File: config.mk
export PLATFORM = asap7
export DESIGN_NAME = keypad_scanner
export DESIGN_NICKNAME = d
export VERILOG_FILES = /design/src/rtl/keypad_scanner.sv
export SDC_FILE = /design/constraint.sdc
export NUM_CORES = 1
export LEC_CHECK = 0
export BUFFER_PORTS_ARGS = -buffer_cell BUFx2_ASAP7_75t_R
export CORE_MARGIN = 1
export CORE_UTILIZATION = 55
export CORNER = WC
export DETAILED_ROUTE_END_ITERATION = 6
export MAX_ROUTING_LAYER = M5
export PLACE_DENSITY = 0.73
export SKIP_LAST_GASP = 1
export SYNTH_ARGS = -nofsm -noshare
export SYNTH_HDL_FRONTEND = slang
export SYNTH_SLANG_ARGS = --single-unit
File: constraint.sdc
# times in ps, capacitances in fF
create_clock -name clk -period 1025 [get_ports clk]
set_clock_uncertainty 15 [all_clocks]
set_input_delay 102.5 -clock clk [delete_from_list [all_inputs] [get_ports clk]]
set_output_delay 102.5 -clock clk [all_outputs]
set_load 5 [all_outputs]
File: src/rtl/keypad_scanner.sv
// keypad_scanner: scans a 4x4 matrix keypad one column at a time. Each press
// and each release is debounced. Every accepted press produces one
// single-cycle tecla_valida pulse, and tecla carries the key code.
module keypad_scanner #(
  parameter int SCAN_DIV   = 50_000,  // cycles per column slot, >= 2
  parameter int DEB_CYCLES = 500_000  // stable cycles to accept press/release, >= 1
) (
  input  logic       clk,
  input  logic       reset,
  input  logic [3:0] fila,
  output logic [3:0] col,
  output logic [3:0] tecla,
  output logic       tecla_valida
);

  localparam int SW = $clog2(SCAN_DIV);
  localparam int DW = (DEB_CYCLES > 1) ? $clog2(DEB_CYCLES) : 1;

  typedef enum logic [1:0] {SCAN, DEB_PRESS, HOLD, DEB_REL} state_t;

  state_t        state, next_state;
  logic [3:0]    fila_m, fila_s;
  logic [3:0]    row_q;
  logic [SW-1:0] scan_cnt;
  logic [DW-1:0] deb_cnt;

  // Datapath strobes decoded from the current state and inputs
  logic scan_clr, scan_inc, deb_clr, deb_inc;
  logic capture, rotate, col_home, accept;

  logic       one_hot, scan_end, deb_end, row_match, rows_idle;
  logic [1:0] row_idx, col_idx;
  logic [3:0] key_code;

  assign one_hot   = (fila_s != 4'h0) && ((fila_s & (fila_s - 4'd1)) == 4'h0);
  assign scan_end  = (scan_cnt == SW'(SCAN_DIV - 1));
  assign deb_end   = (deb_cnt == DW'(DEB_CYCLES - 1));
  assign row_match = (fila_s == row_q);
  assign rows_idle = (fila_s == 4'h0);

  // Two-flop synchroniser bringing the asynchronous rows into the clk domain
  always_ff @(posedge clk or posedge reset) begin
    // NOTE: every clocked register uses non-blocking assignment so all flops
    // update from the pre-edge values regardless of statement order.
    if (reset) begin
      fila_m <= 4'h0;
      fila_s <= 4'h0;
    end else begin
      fila_m <= fila;
      fila_s <= fila_m;
    end
  end

  // State register
  always_ff @(posedge clk or posedge reset) begin
    if (reset) state <= SCAN;
    else       state <= next_state;
  end

  // Next-state logic
  always_comb begin
    // NOTE: default assignment first so no path through the case leaves
    // next_state unassigned, which would otherwise infer a latch.
    next_state = state;
    case (state)
      SCAN:      if (scan_end && one_hot) next_state = DEB_PRESS;
      DEB_PRESS: if (!row_match)          next_state = SCAN;
                 else if (deb_end)        next_state = HOLD;
      HOLD:      if (rows_idle)           next_state = DEB_REL;
      DEB_REL:   if (!rows_idle)          next_state = HOLD;
                 else if (deb_end)        next_state = SCAN;
      default:                            next_state = SCAN;
    endcase
  end

  // Output/control decode: tells the datapath what to do this cycle
  always_comb begin
    scan_clr = 1'b0;
    scan_inc = 1'b0;
    deb_clr  = 1'b0;
    deb_inc  = 1'b0;
    capture  = 1'b0;
    rotate   = 1'b0;
    col_home = 1'b0;
    accept   = 1'b0;
    case (state)
      SCAN: begin
        if (!scan_end) begin
          scan_inc = 1'b1;
        end else if (one_hot) begin
          capture = 1'b1;
          deb_clr = 1'b1;
        end else begin
          rotate   = 1'b1;
          scan_clr = 1'b1;
        end
      end
      DEB_PRESS: begin
        if (!row_match) begin
          rotate   = 1'b1;
          scan_clr = 1'b1;
        end else if (deb_end) begin
          accept = 1'b1;
        end else begin
          deb_inc = 1'b1;
        end
      end
      HOLD: begin
        if (rows_idle) deb_clr = 1'b1;
      end
      DEB_REL: begin
        if (rows_idle) begin
          if (deb_end) begin
            col_home = 1'b1;
            scan_clr = 1'b1;
          end else begin
            deb_inc = 1'b1;
          end
        end
      end
      default: ;
    endcase
  end

  // Key code lookup from the captured row and the frozen column
  always_comb begin
    row_idx = 2'd0;
    col_idx = 2'd0;
    for (int i = 0; i < 4; i++) begin
      if (row_q[i]) row_idx = 2'(i);
      if (col[i])   col_idx = 2'(i);
    end
    case ({row_idx, col_idx})
      4'h0: key_code = 4'h1;
      4'h1: key_code = 4'h2;
      4'h2: key_code = 4'h3;
      4'h3: key_code = 4'hA;
      4'h4: key_code = 4'h4;
      4'h5: key_code = 4'h5;
      4'h6: key_code = 4'h6;
      4'h7: key_code = 4'hB;
      4'h8: key_code = 4'h7;
      4'h9: key_code = 4'h8;
      4'hA: key_code = 4'h9;
      4'hB: key_code = 4'hC;
      4'hC: key_code = 4'hE;  // *
      4'hD: key_code = 4'h0;
      4'hE: key_code = 4'hF;  // #
      default: key_code = 4'hD;
    endcase
  end

  // Datapath: counters, column drive, captured row and the key event
  always_ff @(posedge clk or posedge reset) begin
    if (reset) begin
      scan_cnt     <= '0;
      deb_cnt      <= '0;
      row_q        <= 4'h0;
      col          <= 4'b0001;
      tecla        <= 4'h0;
      tecla_valida <= 1'b0;
    end else begin
      if (scan_clr)      scan_cnt <= '0;
      else if (scan_inc) scan_cnt <= scan_cnt + SW'(1);

      if (deb_clr)      deb_cnt <= '0;
      else if (deb_inc) deb_cnt <= deb_cnt + DW'(1);

      if (capture) row_q <= fila_s;

      if (col_home)    col <= 4'b0001;
      else if (rotate) col <= {col[2:0], col[3]};

      tecla_valida <= accept;
      if (accept) tecla <= key_code;
    end
  end

endmodule

# Yosys cells after proc, flatten, opt, wreduce, memory -nomap -nowiden
# Memory sizes are Yosys's and may differ from the RTL's. A register that Yosys moved wholly into a read port is not among the register bits.
# Cells that the tools add are included.
dict set report op_classes {
  add_sub_neg 3
  eq_ne 10
  n_mux 40
  n_bitwise 1
  reduce_logical 10
}
# cell count
set op_table {}
lappend op_table {{two-way mux 19 bit} 2}
lappend op_table {{two-way mux 16 bit} 2}
lappend op_table {{two-way mux 2 bit} 10}
lappend op_table {{adder 19 x 1 -> 19 bit, second input constant} 1}
lappend op_table {{== test 19 bit, second input constant} 1}
lappend op_table {{two-way mux 1 bit} 19}
lappend op_table {{adder 16 x 1 -> 16 bit, second input constant} 1}
lappend op_table {{== test 16 bit, second input constant} 1}
lappend op_table {{zero test 4 bit} 2}
lappend op_table {{two-way mux 4 bit} 2}
lappend op_table {{case mux 2 bit (4 select lines)} 1}
lappend op_table {{inequality test 3 bit, second input constant} 2}
lappend op_table {{case mux 1 bit (2 select lines)} 3}
lappend op_table {{nonzero test 2 bit} 3}
lappend op_table {{bitwise AND 4 bit} 1}
lappend op_table {{== test 2 bit, second input constant} 2}
lappend op_table {{== test 4 bit} 1}
lappend op_table {{inequality test 2 bit, second input constant} 2}
lappend op_table {{AND reduction 4 bit} 1}
lappend op_table {{nonzero test 4 bit} 1}
lappend op_table {{subtractor 4 x 1 -> 4 bit, second input constant} 1}
lappend op_table {{case mux 1 bit (3 select lines)} 1}
lappend op_table {{== test 2 x 1 -> 1 bit, second input constant} 1}
lappend op_table {{logical AND 1 bit} 2}
lappend op_table {{zero test 2 bit} 1}
dict set report word_totals {
  ff_bits 54
  romBits 64
  in_bits 6
  output_inout_bits 9
  wordCells 73
  memories 1
}
# name depth width rd rd_ports_with_merged_regs write_ports line_no
set memory_table {}
lappend memory_table {{(no name shown)} 16 4 1 1 0 133} ;# case ({row_idx, col_idx})

# Logic depth before layout (Yosys ltp)
# Gate-level depths: netlist (run 1).
dict set report depth {
  word_depth 9
  ltp_mapped 10
  depth_no_buf 7
}

# Worst setup path before layout (run 1)
# Ideal clock, no wire load.
dict set report synth_path {
  kind {register to register}
  startpoint {register scan_cnt[0]}
  endpoint {register scan_cnt[14]}
  setup_time_ps 32.5
  arrival_ps 538.3
  required_time_ps 977.5
  slack_ps 439.3
  path_stages_with_launch 9
  path_buffers 1
  synth_period_minus_slack_ps 585.7
  path_cell_list {DFFASRHQNx1 -> OR4x2 -> OR5x2 -> OR4x1 -> OR3x1 -> AO21x2 -> OAI21x1 -> OA211x2 -> BUFx6f}
}
dict set report synth_between {
  elab_chain_len 4
  elab_cells_between_ends 9
  classes_between {add/sub (1); eq/ne (1); mux (6); reduce/logical (1)}
}
# item line_no
set synth_lines {}
lappend synth_lines {{start, declared} 24} ;# logic [SW-1:0] scan_cnt;
lappend synth_lines {{start signal, assigned} 164} ;# else if (scan_inc) scan_cnt <= scan_cnt + SW'(1);
lappend synth_lines {{branches (longest 4 deep; another with adder 16 x 1 -> 16 bit)} --}
# Parallel ways; which one is timed is not known. The select of a mux whose other input is x is not followed.
# A chain may end at the register's enable or synchronous reset.

# Worst setup path in the final report (run 1)
dict set report layout_path {
  startpoint {register scan_cnt[0]}
  endpoint {register scan_cnt[15]}
}
# The elaborated chain is that of the path after synthesis.

==> results of run 1 <==
-- worst register-to-register path, delay by kind of cell, from the launching register on --
kind | cells | stage delay (ps)
DFF | 1 | 120
and+or+nand+nor | 6 | 441
-- layer usage --
metal | track usage | up-vias | part of all wire
M1 | - | 1107 | -
M2 | 0.177 | 1570 | 0.42
M3 | 0.135 | 120 | 0.48
M4 | 0.0204 | 15 | 0.079
M5 | 0.0246 | 0 | 0.019
M6 | - | 0 | 0
M7 | - | - | 0
-- cells by family after synthesis --
group	Yosys count
AOI/OAI and AO/OA	61
xor gates and xnor gates	20
buffers and inverters	49
DFF	58
other	1
and+or+nand+nor	113
-- path summary, 6_finish.rpt --
| check | start | to | slack, ps | cells after the start |
|---|---|---|---|---|
| max in group asynchronous | reset | col[0]$_DFFE_PP1P_ | 745 | 3 |
| worst min-delay path | fila[0] | fila_m[0]$_DFF_PP0_ | 15 | 2 |
| worst max-delay path | scan_cnt[0]$_DFFE_PP0P_ | scan_cnt[15]$_DFFE_PP0P_ | 423 | 6 |
| worst max register to register | scan_cnt[0]$_DFFE_PP0P_ | scan_cnt[15]$_DFFE_PP0P_ | 423 | 6 |
| worst min register to register | fila_m[1]$_DFF_PP0_ | fila_s[1]$_DFF_PP0_ | 45 | 1 |
| min in group asynchronous | reset | fila_m[3]$_DFF_PP0_ | 15 | 2 |
-- final cells by class --
type / instances / area share
sequential: 58 / 0.429
multi-input combinational: 194 / 0.395
tie: 58 / 0.0495
tap: 66 / 0.0376
inverter: 37 / 0.0322
timing repair buffer: 19 / 0.0271
clock buffer: 11 / 0.0208
clock inverter: 5 / 0.00826
-- cells in the final DEF (no fill, tap or decap), types with 5 or more instances in the layout --
master       Yosys  final
OA21x2           9      9
INVx1           37     36
AO21x1          23     23
BUFx2           10     28
AND4x1          10     10
AND2x2          22     22
NOR2x1          12     12
OR4x1            8      8
OR3x1           16     16
XNOR2x2         12     12
TIEHIx1          1     58
AND3x1          16     16
OAI21x1         15     15
OR2x2            5      5
NAND2x1         15     15
XOR2x2           8      8
AOI21x1          6      6
DFFASRHQNx1     58     58
-- cell usage after synthesis (all sizes together) (6+ instances only) --
cell type	instances	area [um2]
XOR2	8	1.28
AND2	22	1.92
NAND2	16	1.46
OR3	16	1.40
XNOR2	12	1.92
INV	37	1.62
AND4	10	1.02
OR4	9	0.933
BUF	12	1.05
OA21	9	0.919
OAI21	15	1.75
AND3	16	1.40
NOR2	12	1.05
AOI21	6	0.700
DFFASRHQN	58	22.0
AO21	24	2.11
-- stage by stage --
step                      power, mW  hold slack (ps)  setup slack [ps]  instances  instance area, um2
after floorplan              0.0359             52.2               439        359                47.4
after global placement       0.0365             52.3               435        428                49.4
after detailed placement     0.0365             53.7               430        428                49.4
after CTS                    0.0716             10.8               425        448                51.2
after global routing         0.0739             6.13               415        448                51.2
final                        0.0711             14.8               423        448                51.2
-- report_power, final --
part | total [mW] | internal (mW) | switching [mW] | leakage, nW
clock network | 0.0353 | 0.0152 | 0.0201 | 23.7
logic | 0.00417 | 0.00101 | 0.00274 | 427
registers | 0.0316 | 0.0311 | 0.000365 | 114
total | 0.0711 | 0.0473 | 0.0232 | 565
-- flip-flops by register name, indices dropped and copies added, names as in the netlist --
name	cells
deb_cnt	19
scan_cnt	16
col	4
fila_m	4
fila_s	4
row_q	4
tecla	4
state	2
tecla_valida	1
==> summary.txt, run 1 <==
Outcome
  – Status: completed

Floorplanning
  – Die area: roughly 120 um2
  – Initial core utilization: 0.563
  – Core area: 79.9 um2
  – Die H: 11.0 um
  – Std cell rows: 33
  – IO Pins: 15
  – Die width: between 10 and 15 um

Detailed routing
  – Initial DRC Count: 99
  – Vias/cell: 6.28
  – Routed wire length: 680 um
  – 1st-pass router iterations: 6
  – DR vias: 2812
  – Routed length on M3: 328 um
  – WL/cell: 1.52 um
  – Post-DRT Antenna Nets: 0
  – M2 wire length: 283 um
  – Drt drc: 0
  – M4 wire len: 54 um

Timing
  – Final worst path period share: 0.587
  – Slew @ Worst Pin: 213 ps
  – Final Hold Vio Count: 0
  – Max_slew headroom: 0.333
  – Setup TNS: 0 ps
  – Number of setup violations in the final report: 0
  – Slew Limit Fails: 0
  – Fmax: 1660 MHz
  – Tmin final: 602 ps
  – RSZ-0062 raised after global routing: false

Placement
  – Post-detail-place hpwl: 492 um
  – RD Place Congestion: 0.569
  – Port Buffers: 14

CTS
  – Num Clock Sinks: 58
  – CTS tree: done
  – TritonCTS Buffers: 9
  – Deepest clock path buffer count: 2
  – Cts hold-fix bufs: 4
  – Cts repair resizes: 0
  – Post-CTS setup buffers: 0
  – Clk pin slew, worst setup/hold paths: 46 ps
  – # H-tree levels: 3
  – Clk Latency, worst-skew pair: 94 ps
  – Clock Tree Root: BUFx2

Yosys
  – Post-synth ARST share: 1.00
  – Seq/Total Area, Yosys: 0.489
  – Yosys warning count: 1
  – Avg Cell Area, Syn: 0.149 um2
  – Flops & latches, synth: 58
  – Post-synth design cell area: 44.9 um2
  – Post-synthesis simple-gate area fraction: 0.235
  – Number of unique standard cell types used by synthesis: 31
  – Cells after Synth: 302
  – Xor and xnor area share after synthesis: 0.0714
  – Main synth FF type: DFFASRHQNx1
  – Main combinational cell family by area after synthesis: simple AND/OR/NAND/NOR gates
  – Post-synthesis adder-cell area fraction: 0
  – Post-synthesis compound-gate area fraction: 0.144

Setup path
  – Buf/Inv on CP: 0
  – CP top delay family: simple AND/OR/NAND/NOR gates
  – CP Max Fanout: 4
  – Critical Path RT: 1076 ps
  – Most used cell, CP: OR4x1
  – CP Launch Type: register
  – Critical path's largest stage delay: 120 ps
  – CP endpoint kind: register
  – Slowest CP cell: DFFASRHQNx1
  – Setup CP Type: register to register
  – Crit path DAT: 652 ps
  – Crit-path cells: OR4x2 -> OR5x2 -> OR4x1 -> OR5x1 -> OR4x1 -> NAND2x2

Global route
  – Largest net degree at the start of global routing: 32
  – Vias in the first global route: 2550
  – First-pass GRT wire length: around 1200 um
  – GRT overflow: 0
  – Total track usage: 0.0942

Final layout
  – Antenna cells: 0
  – Seq. cell area: 22.0 um2
  – Fin nets: 383
  – Multi-input logic area: 20.2 um2
  – Final Core Density: 0.641
  – Share of cells above drive strength 1: 0.267
  – Area Overhead vs Synth: 14.0%
  – FILL cells: 429

Run
  – Max Cap Violations: 0

Min path
  – Worst hold path class: input port to register

Power
  – Power Density: 1390 mW/mm2
  – Maximum vdd ir drop: approximately 0.00042 V
  – P_leak: 565 nW
No activity file was read; power rests on OpenSTA's default activity.
==> run 2: changes to the inputs <==
ABC_AREA = 1   (was not set)
PLACE_DENSITY = 0.75   (was 0.73)
clock period = 540 ps   (was 1025 ps; I/O delays follow)
==> run 2 against run 1 <==
  * Register-to-register slack worse by 390 ps
  * Setup slack got worse by 390 ps
  * Maximum frequency rose by 18%
  * Sequential cell count unchanged
  * Total power is 93% higher
  * Largest cell class is now multi-input gates
  * Largest power group unchanged
==> summary.txt, run 2 <==
Global route
  – M3 usage: 0.170 (+0.0348)
  – Largest net degree at the start of global routing: 48 (+50%)
  – Global route hottest layer: M3
  – Vias in the first global route: 3626 (+42%)
  – Global routing usage on M2: 0.169 (-0.00731)
  – Grt M4 use: 0.0164 (-0.00397)
  – First-pass GRT wire length: 1550 um (+35%)
  – GRT overflow: 0 (unchanged)
  – Total track usage: 0.101 (+0.00692)

Yosys
  – Post-synth design cell area: 59.0 um2 (+31%)
  – Avg Cell Area, Syn: 0.137 um2 (-8.0%)
  – Seq/Total Area, Yosys: 0.373 (-0.116)
  – Yosys warning count: 1 (unchanged)
  – Synth area leaders: DFFASRHQNx1 37%, OAI21x1 9.3%, NAND3x1 9.2%, NAND2x1 8.6%, NOR2x1 7.6%
  – Cells after Synth: 431 (+43%)
  – Most frequent cells after synthesis: 70 x INVx1, 58 x DFFASRHQNx1, 58 x NAND2x1, 51 x NOR2x1, 47 x OAI21x1
  – Main synth FF type: DFFASRHQNx1
  – Post-synth ARST share: 1.00 (unchanged)
  – Top-area cell type share of the netlist area: 0.373 (-0.116)
  – Number of unique standard cell types used by synthesis: 30 (-3.2%)
  – Flops & latches, synth: 58 (unchanged)
  – Area leader, netlist: DFFASRHQNx1
  – Dominant cell by count in the synthesized netlist: INVx1

Power
  – Maximum vdd ir drop: 0.000944 V (+130%)
  – Power Density: 2020 mW/mm2 (+46%)
  – P_leak: 754 nW (+33%)

Detailed routing
  – Post-DRT Antenna Nets: 0 (unchanged)
  – 1st-pass router iterations: 4 (-2)
  – DR vias: 3742 (+33%)
  – M2 wire length: 342 um (+21%)
  – Vias/cell: 6.05 (-3.7%)
  – Routed length on M3: 484 um (+48%)
  – Routed wire length: 897 um (+32%)
  – Drt drc: 0 (unchanged)
  – WL/cell: 1.45 um (-4.5%)
  – M4 wire len: 52 um (-3.7%)
  – Initial DRC Count: 56 (-43%)

Timing
  – Slew Limit Fails: 0 (unchanged)
  – Hold WS: 10.0 ps (-4.75 ps)
  – Max_slew headroom: 0.300 (-0.0327)
  – Setup TNS: 0 ps (unchanged)
  – Fmax: 1960 MHz (+18%)
  – Final worst path period share: 0.944 (+0.357)
  – Number of setup violations in the final report: 0 (unchanged)
  – Tmin final: 510 ps (-91.9 ps)
  – Slew @ Worst Pin: 224 ps (+10.5 ps)
  – Final Hold Vio Count: 0 (unchanged)
  – RSZ-0062 raised after global routing: false
  – Fin worst setup slack: 30.3 ps (-393 ps)

CTS
  – Post-CTS setup buffers: 0 (unchanged)
  – Clk pin slew, worst setup/hold paths: 55 ps (+9 ps)
  – Num Clock Sinks: 58 (unchanged)
  – Clk Latency, worst-skew pair: 95 ps (about the same)
  – Deepest clock path buffer count: 2 (unchanged)
  – # H-tree levels: 3 (unchanged)
  – CTS tree: done
  – Clock Tree Root: BUFx2
  – TritonCTS Buffers: 9 (unchanged)
  – Cts repair resizes: 0 (unchanged)

Final layout
  – Number of flip-flops in the largest register: 19 (unchanged)
  – Most frequent cells in the layout: 69 x INVx1, 58 x NAND2x1, 58 x DFFASRHQNx1, 58 x TIEHIx1, 53 x BUFx2
  – Fin nets: 544 (+42%)
  – Post-route non-filler standard cell count: 619 (+38%)
  – Share of cells above drive strength 1: 0.250 (-0.0166)
  – Area Overhead vs Synth: 14.7%
  – Largest registers: deb_cnt x19, scan_cnt x16
  – Antenna cells: 0 (unchanged)
  – FILL cells: 548 (+28%)
  – Largest Register: deb_cnt
  – Commonest non-fill, non-tap cell in the layout: INVx1

Setup path
  – Reg2reg start: fila_s[0]$_DFF_PP0_
  – CP Launch Type: register
  – CP endpoint kind: register
  – Critical Path RT: 588 ps (-488 ps)
  – R2R Setup Slk: 30 ps (-393 ps)
  – Setup CP Type: register to register
  – Crit path DAT: 557 ps (-95 ps)
  – R2R depth: 9 (+3)
  – Crit path from: fila_s[0]$_DFF_PP0_
  – RR Endpoint: deb_cnt[18]$_DFFE_PP0P_
  – CP Max Fanout: 8 (+4)

Floorplanning
  – Initial core utilization: 0.557 (-0.00531)
  – Die width: 12.4 um (+12%)
  – Core area: 106 um2 (+32%)
  – Die H: 12.4 um (+12%)
  – Std cell rows: 38 (+15%)
  – Die area: 153 um2 (+25%)
  – IO Pins: 15 (unchanged)

Placement
  – RD Place Congestion: 0.583 (+2.6%)
  – DP Cell Count: 590 (+38%)
  – Port Buffers: 14 (unchanged)
  – Post-place setup slack: 42.8 ps (-387 ps)
  – Post-detail-place hpwl: 671 um (+37%)

Min path
  – Worst hold path class: input port to async pin

Run
  – Max Cap Violations: 0 (unchanged)

Outcome
  – Status: completed
## run 2: cells by family (layout without fill, tap and decap cells)
group,Yosys count,after routing,synth area share
other,1,58,0.000742
AOI/OAI and AO/OA,83,83,0.159
and+or+nand+nor,188,188,0.339
xor gates and xnor gates,19,19,0.0517
buffers and inverters,82,137,0.0771
DFF,58,58,0.373
## run 2: per-layer routing
metal	share of wire	vias up
M1	-	1502
M2	0.38	2084
M3	0.54	132
M6	0	0
M4	0.058	24
M7	0	-
M5	0.019	0
## run 2: worst max-delay path, cell delays in order (launching register included)
cell	delay [ps]
DFFASRHQNx1	102
BUFx2	43
XOR2x2	44
NOR2x1	20
NAND2x1	25
OAI21x1	53
NAND2x2	51
NAND2x2	51
INVx1	42
OAI21x1	29
## run 2: power breakdown
part	switching (mW)	internal, mW	leakage [nW]
clock	0.0429	0.0249	23.0
combinational	0.00635	0.00271	617
sequential	0.000255	0.0589	114
## run 2: what timing repair did
| action | in CTS | in global routing |
|---|---|---|
| hold buffers | 13 | 0 |
| endpoints found under the hold margin | 49 | 0 |
| endpoints found under the setup margin | 0 | 0 |
## run 2: final cells by class
type | instances | area [um2] | share of cell area
multi-input cells | 290 | 32.4 | 0.479
flip-flops and latches | 58 | 22.0 | 0.325
repair buffers | 49 | 3.79 | 0.0560
inverters | 72 | 3.28 | 0.0485
tie cells | 58 | 2.54 | 0.0375
well taps | 76 | 2.22 | 0.0328
clock buffers | 10 | 0.860 | 0.0127
clock inverters | 6 | 0.598 | 0.00883
## run 2: worst max-delay path by stage
stage / slack (ps) / endpoint / depth (start not counted)
finish: 30 / deb_cnt[18]$_DFFE_PP0P_ / 9
global route: 5 / deb_cnt[18]$_DFFE_PP0P_ / 9
CTS: 30 / col[0]$_DFFE_PP1P_ / 9
detailed placement: 43 / col[0]$_DFFE_PP1P_ / 9
global placement: 46 / deb_cnt[18]$_DFFE_PP0P_ / 9
floorplan: 44 / scan_cnt[10]$_DFFE_PP0P_ / 9
## run 2: per-stage QoR
stage           util  power [mW]  instance area [um2]
4_1_cts        0.639       0.137                 67.7
5_1_grt        0.639       0.142                 67.7
6_report       0.639       0.137                 67.7
2_1_floorplan      -      0.0680                 61.5
3_5_place_dp   0.617      0.0696                 65.3
3_3_place_gp   0.617      0.0695                 65.3
==> run 3: changes to the inputs <==
CTS_BUF_LIST = BUFx4_ASAP7_75t_R BUFx8_ASAP7_75t_R   (was not set)
REMOVE_ABC_BUFFERS = 1   (was not set)
==> run 3 against run 2 <==
  * Non-clock buffer count fell by 2
  * Cell count shrank 0.48%
  * Clock power shrank 6.6%
  * Critical path type unchanged
  * Die area stayed put
  * Design area is 0.34% lower
  * First-iteration DRC count shrank 52%
==> summary.txt, run 3 (synthesis gave the netlist of run 2 again) <==
Detailed routing
  – M2 wire length: 339 um (-0.88%)
  – Highest routing layer actually used: M5
  – Vias/cell: 5.91 (-2.2%)
  – DR vias: 3641 (-2.7%)
  – Drt drc: 0 (unchanged)
  – Initial DRC Count: 27 (-52%)
  – 1st-pass router iterations: 3 (-1)
  – Routed length on M3: 478 um (-1.2%)
  – Post-DRT Antenna Nets: 0 (unchanged)
  – M4 wire len: 46 um (-12%)
  – Routed wire length: 885 um (-1.3%)
  – WL/cell: 1.44 um (-0.86%)

Power
  – Power Density: 1970 mW/mm2 (-2.7%)
  – Maximum vdd ir drop: 0.00123 V (+30%)
  – Int Power: 0.0884 mW (+2.1%)
  – Clock Power Share: 0.477 (-0.019)
  – P_leak: 751 nW (-0.35%)
  – Sw frac: 0.328 (-0.0340)
  – PnR Total Power: 0.133 mW (-3.1%)
  – Comb pwr share: 0.073 (+0.002)
  – Register share of total power: 0.450 (+0.017)
  – Net Sw Power: 0.0434 mW (-12%)

Timing
  – Hold WS: 16.4 ps (+6.36 ps)
  – Final worst path period share: 0.912 (-0.0320)
  – RSZ-0062 raised after global routing: false
  – Number of setup violations in the final report: 0 (unchanged)
  – Final Hold Vio Count: 0 (unchanged)
  – Max_slew headroom: 0.452 (+0.152)
  – Setup TNS: 0 ps (unchanged)
  – Slew @ Worst Pin: 175 ps (-48.6 ps)
  – Fin worst setup slack: 47.6 ps (+17.3 ps)
  – Tmin final: 492 ps (-17.3 ps)
  – Slew Limit Fails: 0 (unchanged)
  – Fmax: 2030 MHz (+3.5%)

Setup path
  – Critical path's largest stage delay: 111 ps (+9 ps)
  – Setup CP Type: register to register
  – CP Launch Type: register
  – Reg2reg start: scan_cnt[0]$_DFFE_PP0P_
  – RR Endpoint: deb_cnt[16]$_DFFE_PP0P_
  – Crit-path cells: NOR2x2 -> NAND2x2 -> NOR2x1 -> NAND2x2 -> NOR2x1 -> AOI21x1 -> BUFx3 -> OAI21x1 -> OAI21x1
  – R2R Setup Slk: 48 ps (+17 ps)
  – CP Max Fanout: 12 (+4)
  – Slowest CP cell: DFFASRHQNx1
  – CP endpoint kind: register
  – R2R depth: 9 (unchanged)
  – Buf/Inv on CP: 1 (-1)
  – CP top delay family: simple AND/OR/NAND/NOR gates
  – Critical Path RT: 583 ps (-5 ps)
  – Crit path DAT: 535 ps (-22 ps)

Placement
  – Post-detail-place hpwl: 655 um (-2.4%)
  – DP Cell Count: 588 (-0.34%)
  – Post-place setup slack: 51.4 ps (+8.65 ps)
  – Port Buffers: 14 (unchanged)
  – RD Place Congestion: 0.554 (-5.0%)
  – DP Area: 65.2 um2 (-0.16%)

CTS
  – TritonCTS Buffers: 9 (unchanged)
  – Deepest clock path buffer count: 2 (unchanged)
  – Clk pin slew, worst setup/hold paths: 32 ps (-23 ps)
  – Num Clock Sinks: 58 (unchanged)
  – CTS tree: done
  – Clock Tree Root: BUFx4
  – Cts repair resizes: 0 (unchanged)
  – # H-tree levels: 3 (unchanged)
  – Clk Latency, worst-skew pair: 89 ps (-6 ps)

Floorplanning
  – IO Pins: 15 (unchanged)
  – Die area: 153 um2 (unchanged)
  – Die H: 12.4 um (unchanged)
  – Die width: 12.4 um (unchanged)
  – Core area: 106 um2 (unchanged)
  – Std cell rows: 38 (unchanged)
  – Initial core utilization: 0.557 (unchanged)

Final layout
  – Multi-input logic area: 32.4 um2 (unchanged)
  – Share of cells above drive strength 1: 0.246 (-0.00416)
  – Commonest non-fill, non-tap cell in the layout: INVx1
  – Seq. cell area: 22.0 um2 (unchanged)
  – Number of flip-flops in the largest register: 19 (unchanged)
  – Fin nets: 542 (-0.37%)
  – Largest registers: deb_cnt x19, scan_cnt x16
  – Post-route non-filler standard cell count: 616 (-0.48%)
  – Final Core Density: 0.637 (-0.00220)
  – Area Overhead vs Synth: 14.3%
  – Antenna cells: 0 (unchanged)
  – FILL cells: 541 (-1.3%)
  – Post-route design area: 67.4 um2 (-0.34%)
  – Most frequent cells in the layout: 69 x INVx1, 58 x NAND2x1, 58 x DFFASRHQNx1, 58 x TIEHIx1, 51 x NOR2x1
  – Largest Register: deb_cnt

Min path
  – Worst hold path class: input port to async pin

Global route
  – GRT overflow: 0 (unchanged)
  – First-pass GRT wire length: 1530 um (-1.5%)
  – Vias in the first global route: 3550 (-2.1%)
  – Largest net degree at the start of global routing: 40 (-17%)
  – Total track usage: 0.100 (-0.00116)

Outcome
  – Status: completed

Run
  – Max Cap Violations: 0 (unchanged)
## run 3: cell count changes in the layout (fill, tap and decap cells not counted), moves of 2 or more
| cell | change |
|---|---|
| INVx5 | -2 |
| INVx2 | +4 |
| INVx6 | -2 |
| BUFx2 | -12 |
| BUFx4 | +9 |
## run 3: repair_timing
action                    in CTS  in global routing
hold buffers                  13                  0
setup buffers                  0                  0
hold endpoints to repair      41                  0
## run 3: layout make-up
cell class | count | share of cell area
Clock buffer | 9 | 0.0136
Sequential cell | 58 | 0.326
Timing Repair Buffer | 47 | 0.0547
Clock inverter | 6 | 0.00605
Tap cell | 76 | 0.0329
Multi-Input combinational cell | 290 | 0.480
Inverter | 72 | 0.0486
Tie cell | 58 | 0.0376
## run 3: how the worst max path moves through the flow
stage / startpoint / end / slack [ps] / cells after the start
final: scan_cnt[0]$_DFFE_PP0P_ / deb_cnt[16]$_DFFE_PP0P_ / 48 / 9
after floorplan: scan_cnt[4]$_DFFE_PP0P_ / deb_cnt[16]$_DFFE_PP0P_ / -48 / 9
after CTS: scan_cnt[0]$_DFFE_PP0P_ / deb_cnt[7]$_DFFE_PP0P_ / 47 / 9
after global routing: scan_cnt[0]$_DFFE_PP0P_ / deb_cnt[16]$_DFFE_PP0P_ / 27 / 9
after global placement: scan_cnt[1]$_DFFE_PP0P_ / deb_cnt[16]$_DFFE_PP0P_ / 52 / 9
after detailed placement: deb_cnt[1]$_DFFE_PP0P_ / scan_cnt[4]$_DFFE_PP0P_ / 51 / 9
## run 3: metal layers
layer,vias up,global-route usage
M1,1497,-
M2,2003,0.166
M3,120,0.166
M4,21,0.0164
M5,0,0.0241
M6,0,-
M7,-,-
## run 3: worst register-to-register path, stage delays in order, from the launching register on
cell and delay, ps:
DFFASRHQNx1 111, NOR2x2 45, NAND2x2 35, NOR2x1 31, NAND2x2 33, NOR2x1 30, AOI21x1 39, BUFx3 69
OAI21x1 33, OAI21x1 21
## run 3: power groups by stage
stage / Sequential [mW] / Combinational, mW / Clock [mW]
2_1_floorplan: 0.0616 / 0.00632 / 0
5_1_grt: 0.0597 / 0.0103 / 0.0676
3_3_place_gp: 0.0613 / 0.00823 / 0
3_5_place_dp: 0.0613 / 0.00830 / 0
4_1_cts: 0.0597 / 0.00952 / 0.0645
6_report: 0.0597 / 0.00965 / 0.0633
